`src/rtl/reg_bank_8x16_if.sv`:
```
// Register bank access bus: one write port, a clear-all request and two read ports.
// Ports:
//   wr_en, wr_addr, wr_data   write request, destination index, data
//   wr_ack                    one-cycle pulse after a committed write
//   clr_req, clr_busy         clear-all request and sweep-in-progress flag
//   rd_addr_a/b, rd_data_a/b  combinational read ports A and B
// master: requester side; slave: register bank side.
interface reg_bank_8x16_if #(
  parameter int unsigned WIDTH = 16
) ();
  localparam int unsigned AW = 3;

  logic             wr_en;
  logic [AW-1:0]    wr_addr;
  logic [WIDTH-1:0] wr_data;
  logic             wr_ack;
  logic             clr_req;
  logic             clr_busy;
  logic [AW-1:0]    rd_addr_a;
  logic [WIDTH-1:0] rd_data_a;
  logic [AW-1:0]    rd_addr_b;
  logic [WIDTH-1:0] rd_data_b;

  modport master (
    output wr_en, wr_addr, wr_data, clr_req, rd_addr_a, rd_addr_b,
    input  wr_ack, clr_busy, rd_data_a, rd_data_b
  );

  modport slave (
    input  wr_en, wr_addr, wr_data, clr_req, rd_addr_a, rd_addr_b,
    output wr_ack, clr_busy, rd_data_a, rd_data_b
  );
endinterface

```
`src/rtl/reg_bank_8x16.sv`:
```
// Eight WIDTH-bit general-purpose registers feeding the 8-to-1 operand mux.
// Ports:
//   clk      system clock, rising edge
//   reset    synchronous active-high reset
//   bus      slave side of reg_bank_8x16_if (write, clear-all, two read ports)
//   q0..q7   direct register outputs to mux inputs X0..X7
// A clear-all request starts a sweep that writes CLR_VAL to one register per
// cycle; writes arriving during the sweep are dropped, not queued.
module reg_bank_8x16 #(
  parameter int unsigned         WIDTH   = 16,
  parameter logic [WIDTH-1:0]    CLR_VAL = '0
) (
  input  logic             clk,
  input  logic             reset,
  reg_bank_8x16_if.slave   bus,
  output logic [WIDTH-1:0] q0,
  output logic [WIDTH-1:0] q1,
  output logic [WIDTH-1:0] q2,
  output logic [WIDTH-1:0] q3,
  output logic [WIDTH-1:0] q4,
  output logic [WIDTH-1:0] q5,
  output logic [WIDTH-1:0] q6,
  output logic [WIDTH-1:0] q7
);
  localparam int unsigned NREG = 8;
  localparam int unsigned AW   = 3;

  typedef enum logic {
    IDLE  = 1'b0,
    CLEAR = 1'b1
  } state_t;

  state_t           state;
  logic [AW-1:0]    cnt;
  logic [WIDTH-1:0] regs [NREG];

  // State, register array, sweep counter and registered handshake outputs.
  always_ff @(posedge clk) begin
    if (reset) begin
      for (int i = 0; i < int'(NREG); i++) begin
        regs[i] <= '0;
      end
      state        <= IDLE;
      cnt          <= '0;
      bus.clr_busy <= 1'b0;
      bus.wr_ack   <= 1'b0;
    end else begin
      bus.wr_ack <= 1'b0;
      case (state)
        IDLE: begin
          // A write coinciding with a clear request still commits; the sweep
          // overwrites it later.
          if (bus.wr_en) begin
            regs[bus.wr_addr] <= bus.wr_data;
            bus.wr_ack        <= 1'b1;
          end
          if (bus.clr_req) begin
            state        <= CLEAR;
            cnt          <= '0;
            bus.clr_busy <= 1'b1;
          end
        end
        CLEAR: begin
          regs[cnt] <= CLR_VAL;
          cnt       <= AW'(cnt + AW'(1));
          if (cnt == AW'(NREG - 1)) begin
            state        <= IDLE;
            bus.clr_busy <= 1'b0;
          end
        end
        default: begin
          state <= IDLE;
        end
      endcase
    end
  end

  // Read ports have no write bypass: a same-cycle write returns the old value.
  assign bus.rd_data_a = regs[bus.rd_addr_a];
  assign bus.rd_data_b = regs[bus.rd_addr_b];

  assign q0 = regs[0];
  assign q1 = regs[1];
  assign q2 = regs[2];
  assign q3 = regs[3];
  assign q4 = regs[4];
  assign q5 = regs[5];
  assign q6 = regs[6];
  assign q7 = regs[7];
endmodule
```
`src/flat_wrapper.sv`:
```
// flat-port wrapper written by rule: the top's interface ports become plain ports
module reg_bank_8x16_flat 
#(
  parameter int unsigned         WIDTH   = 16,
  parameter logic [WIDTH-1:0]    CLR_VAL = '0
)
  (clk, reset, q0, q1, q2, q3, q4, q5, q6, q7, bus_wr_en, bus_wr_addr, bus_wr_data, bus_clr_req, bus_rd_addr_a, bus_rd_addr_b, bus_wr_ack, bus_clr_busy, bus_rd_data_a, bus_rd_data_b);
  reg_bank_8x16_if #(.WIDTH(WIDTH)) bus_i ();
  input  logic clk;
  input  logic reset;
  output logic [WIDTH-1:0] q0;
  output logic [WIDTH-1:0] q1;
  output logic [WIDTH-1:0] q2;
  output logic [WIDTH-1:0] q3;
  output logic [WIDTH-1:0] q4;
  output logic [WIDTH-1:0] q5;
  output logic [WIDTH-1:0] q6;
  output logic [WIDTH-1:0] q7;
  input wire logic [$bits(bus_i.wr_en)-1:0] bus_wr_en;
  input wire logic [$bits(bus_i.wr_addr)-1:0] bus_wr_addr;
  input wire logic [$bits(bus_i.wr_data)-1:0] bus_wr_data;
  input wire logic [$bits(bus_i.clr_req)-1:0] bus_clr_req;
  input wire logic [$bits(bus_i.rd_addr_a)-1:0] bus_rd_addr_a;
  input wire logic [$bits(bus_i.rd_addr_b)-1:0] bus_rd_addr_b;
  output wire logic [$bits(bus_i.wr_ack)-1:0] bus_wr_ack;
  output wire logic [$bits(bus_i.clr_busy)-1:0] bus_clr_busy;
  output wire logic [$bits(bus_i.rd_data_a)-1:0] bus_rd_data_a;
  output wire logic [$bits(bus_i.rd_data_b)-1:0] bus_rd_data_b;
  assign bus_i.wr_en = bus_wr_en;
  assign bus_i.wr_addr = bus_wr_addr;
  assign bus_i.wr_data = bus_wr_data;
  assign bus_i.clr_req = bus_clr_req;
  assign bus_i.rd_addr_a = bus_rd_addr_a;
  assign bus_i.rd_addr_b = bus_rd_addr_b;
  assign bus_wr_ack = bus_i.wr_ack;
  assign bus_clr_busy = bus_i.clr_busy;
  assign bus_rd_data_a = bus_i.rd_data_a;
  assign bus_rd_data_b = bus_i.rd_data_b;
  reg_bank_8x16 #(.WIDTH(WIDTH), .CLR_VAL(CLR_VAL)) u_core (.clk(clk), .reset(reset), .bus(bus_i), .q0(q0), .q1(q1), .q2(q2), .q3(q3), .q4(q4), .q5(q5), .q6(q6), .q7(q7));
endmodule
```
`config.mk`:
```
export PLATFORM = ihp-sg13g2
export DESIGN_NAME = reg_bank_8x16_flat
export DESIGN_NICKNAME = d
export VERILOG_FILES = /design/src/rtl/reg_bank_8x16_if.sv /design/src/rtl/reg_bank_8x16.sv /design/src/flat_wrapper.sv
export SDC_FILE = /design/constraint.sdc
export NUM_CORES = 1
export LEC_CHECK = 0
export BUFFER_PORTS_ARGS = -buffer_cell sg13g2_buf_2
export CAP_MARGIN = 10
export CORE_ASPECT_RATIO = 0.8
export CORE_MARGIN = 20
export CORE_UTILIZATION = 56
export DETAILED_ROUTE_END_ITERATION = 8
export GPL_ROUTABILITY_DRIVEN = 0
export GPL_TIMING_DRIVEN = 0
export PLACE_DENSITY = 0.9
export REMOVE_ABC_BUFFERS = 1
export SLEW_MARGIN = 20
export SYNTH_ARGS = -nofsm -noshare
export SYNTH_HDL_FRONTEND = slang
export SYNTH_SLANG_ARGS = --single-unit
```
`constraint.sdc`:
```
create_clock -name clk -period 1.6 [get_ports clk]
set_clock_uncertainty 0.15 [all_clocks]
set_input_delay 0.32 -clock clk [delete_from_list [all_inputs] [get_ports clk]]
set_output_delay 0.32 -clock clk [all_outputs]
set_load 0.01 [all_outputs]
```
==> impl_metrics.csv <==
group,metric,value,unit
status,status,"finished, violations left",
status,violations,"fanout limit",
sta,finalCritPeriodShare,99.5,%
worst_setup_path,r2r-start,"u_core.state",
sta,report.final.slew_viol_count,0,
worst_setup_path,rrSetupSlack,0.14,ns
synthesis,ys_ff_latch,134,
run,drv_cap,0,
routing,wl_metal3,17200,um
sta,max_freq,628,MHz
cells_and_area,diodes,0,
clock_tree,clk_pin_slew_worst_paths,0.03,ns
routing,wl_metal2,19600,um
routing,wl,38100,um
routing,drt_iter0_drc,423,
global_routing,grt_overflow_total,0,
cells_and_area,nFillCells,977,
global_routing,antenna_found_initial,0,
worst_hold_path,hold_start,"u_core.bus.clr_busy",
clock_tree,cts_buffers,49,
die,dieArea,0.0404,mm2
sta,report.final.hold_viol_count,0,
cells_and_area,area_delta_synth_final,30.5,%
worst_setup_path,worstRegToRegCells,7,
sta,setup_slack,0.00842,ns
worst_setup_path,reg2reg_to,"u_core.regs[6][0]",
cells_and_area,final-seq-area,0.00656,mm2
placed_design,post_dp_cell_area,0.0168,mm2
clock_tree,cts_tree,"built",
worst_setup_path,cpLargestDelayFamily,"buffers and inverters",
routing,vias,5927,
routing,dr_wl_metal4,1150,um
synthesis,ys_warn_count,1,
global_routing,first_global_vias,6225,
worst_setup_path,worstSetupEndpointType,"output port",
die,dieHeight,184,um
worst_setup_path,cpMostUsedCell,"buf_4",
worst_setup_path,cp.required,1.13,ns
synthesis,syn_avg_cell_area,23.5,um2
routing,highest_layer,"Metal5",
routing,drc,0,
cells_and_area,drive_above_1_share,29.5,%
synthesis,synth_cell_types,21,
global_routing,grt_first_pass_wirelength,54500,um
power_and_ir_drop,p_leak,0.556,uW
cells_and_area,finalNonFillerCells,994,
worst_setup_path,path_cells,"buf_4 -> buf_4 -> mux4_1 -> mux2_1 -> buf_2",
worst_hold_path,holdPathStages,2,
placed_design,dpl.cell_count,935,
die,coreArea,0.0251,mm2
worst_hold_path,hold_class,"reg -> reg",
worst_setup_path,slowest_delay,0.26,ns
worst_setup_path,worstSetupPathType,"in -> out",
worst_setup_path,crit_fanout,8,
routing,via_per_inst,5.96,
worst_setup_path,start_kind,"primary input",
worst_setup_path,arrival,1.12,ns
worst_setup_path,slowest_stage,"mux4_1",
clock_tree,clk-insertion-delay-late,0.36,ns
synthesis,synth_area,0.0145,mm2
sta,setup-violations-final,0,
placed_design,port_buffers,190,
global_routing,grt_max_degree,17,
cells_and_area,final_cell_area,0.0189,mm2
power_and_ir_drop,ir_drop,6.04,mV
routing,ant_nets,0,
cells_and_area,final_nets,1019,
cells_and_area,multi_input_area,0.00710,mm2
sta,drv_fanout,1,
global_routing,grtUsageTotal,12.5,%
clock_tree,clock-sinks,134,
die,io_pins,191,
routing,firstDrtPassIters,5,
die,die_w,220,um
die,nWellTaps,0,
worst_setup_path,path_buf_inv,3,
power_and_ir_drop,powerDensity,519,mW/mm2
synthesis,syn_inst,617,
placed_design,pre_cts_slack,-1.10,ns
synthesis,synth-seq-area-share,45.4,%
routing,routedWlPerCell,38.3,um
sta,tightestPinTransition,0.219,ns
die,start_util,57.6,%
power_and_ir_drop,power.total,9790,uW
clock_tree,clockBufferDepth,3,
worst_hold_path,holdPathEnd,"u_core.bus.clr_busy",
sta,grt_setup_unrepaired,"true",
die,rows,37,
placed_design,dpl.hpwl,28000,um
sta,finalCriticalPeriod,1.59,ns
sta,slew_headroom,91.3,%
clock_tree,root_buffer,"buf_8",
clock_tree,cts.htree.levels,5,
==> stage by stage <==
step	util [%]	hold WS (ns)	setup TNS, ns
after floorplan	-	0.137	0
after global placement	65.1	0.123	-193.84
after global routing	75.2	0.136	-0.180
after CTS	74.9	0.137	-0.535
final	75.2	0.133	0
after detailed placement	66.9	0.130	-125.15
==> where the power goes <==
group          switching (uW)  internal, uW
combinational             385           474
sequential               56.6          4650
clock                    1260          2970
==> area by class of cell <==
type / count / area share [%]
clock buffer: 49 / 7.97
multi-input combinational: 411 / 37.6
tie: 134 / 5.15
sequential: 134 / 34.8
inverter: 1 / 0.0288
clock inverter: 6 / 0.173
timing repair buffer: 259 / 14.3
==> placed cells by master, fill, tap and decap left out <==
cell type and n:
o21ai_1 3, buf_2 198, nor2b_1 132, and2_1 18, and2_2 3, nor2_2 1
a21oi_1 4, buf_16 17, a21o_1 1, dlygate4sd3_1 2, nand2_2 6, nand2b_1 3
nand2_1 2, nand3b_1 3, nand2b_2 1, buf_4 16, nor2_1 6, tiehi 134
buf_1 24, inv_1 7, buf_8 51, mux2_1 164, dfrbpq_1 134, mux4_1 64
==> state kept, by name, summed over array words and instances, names as in the netlist <==
register / count
u_core.bus.wr_ack: 1
u_core.state: 1
u_core.regs: 128
u_core.bus.clr_busy: 1
u_core.cnt: 3
==> synth_stat cells, drive strengths merged <==
cell type,count,area share (%)
a21o,1,0.088
a21oi,4,0.25
and2,21,1.3
buf,70,5.7
dfrbpq,134,45
inv,1,0.038
mux2,164,21
mux4,64,17
nand2,8,0.40
nand2b,4,0.29
nand3b,3,0.26
nor2,7,0.38
nor2b,132,8.3
o21ai,3,0.19
tiehi,1,0.050
==> metal layers <==
layer   global-route usage, %  up-vias
Metal4                  0.144        4
Metal3                   20.2      148
Metal2                   30.9     2781
Metal1                      -     2994
Metal5                      0        -
==> repair_timing <==
action / in CTS / in global routing
setup buffers: 2 / 3
hold buffers: 2 / 0
hold endpoints to repair: 2 / 0
pin swaps: 0 / 2
setup endpoints to repair: 154 / 125
resized for setup: 94 / 12
==> tightest hold or removal path: cells and delay by family, from the launching register on <==
family | cells | cell delay [ns]
and+or+nand+nor | 1 | 0.03
AOI/OAI and AO/OA | 1 | 0.04
DFF | 1 | 0.17
==> how the worst max path moves through the flow <==
stage,start,to,depth (start not counted),slack [ns]
2_1_floorplan,reset,u_core.regs[0][0],4,0.14
3_3_place_gp,reset,u_core.regs[6][10],5,-1.47
3_5_place_dp,reset,u_core.regs[6][5],10,-1.10
4_1_cts,u_core.state,u_core.regs[4][4],6,-0.05
5_1_grt,bus_rd_addr_b[2],bus_rd_data_b[5],5,-0.03
6_report,bus_rd_addr_b[2],bus_rd_data_b[4],5,0.008
==> logic make-up (layout without fill, tap and decap cells) <==
| family | after synthesis | after routing | synth area share (%) |
|---|---|---|---|
| multiplexers | 228 | 228 | 37.4 |
| flip-flops | 134 | 134 | 45.4 |
| other | 1 | 134 | 0.0502 |
| AND/OR/NAND/NOR | 175 | 175 | 10.9 |
| AO/OA/AOI/OAI | 8 | 8 | 0.527 |
| buffers and inverters | 71 | 315 | 5.72 |
No activity file was read; power rests on OpenSTA's default activity.
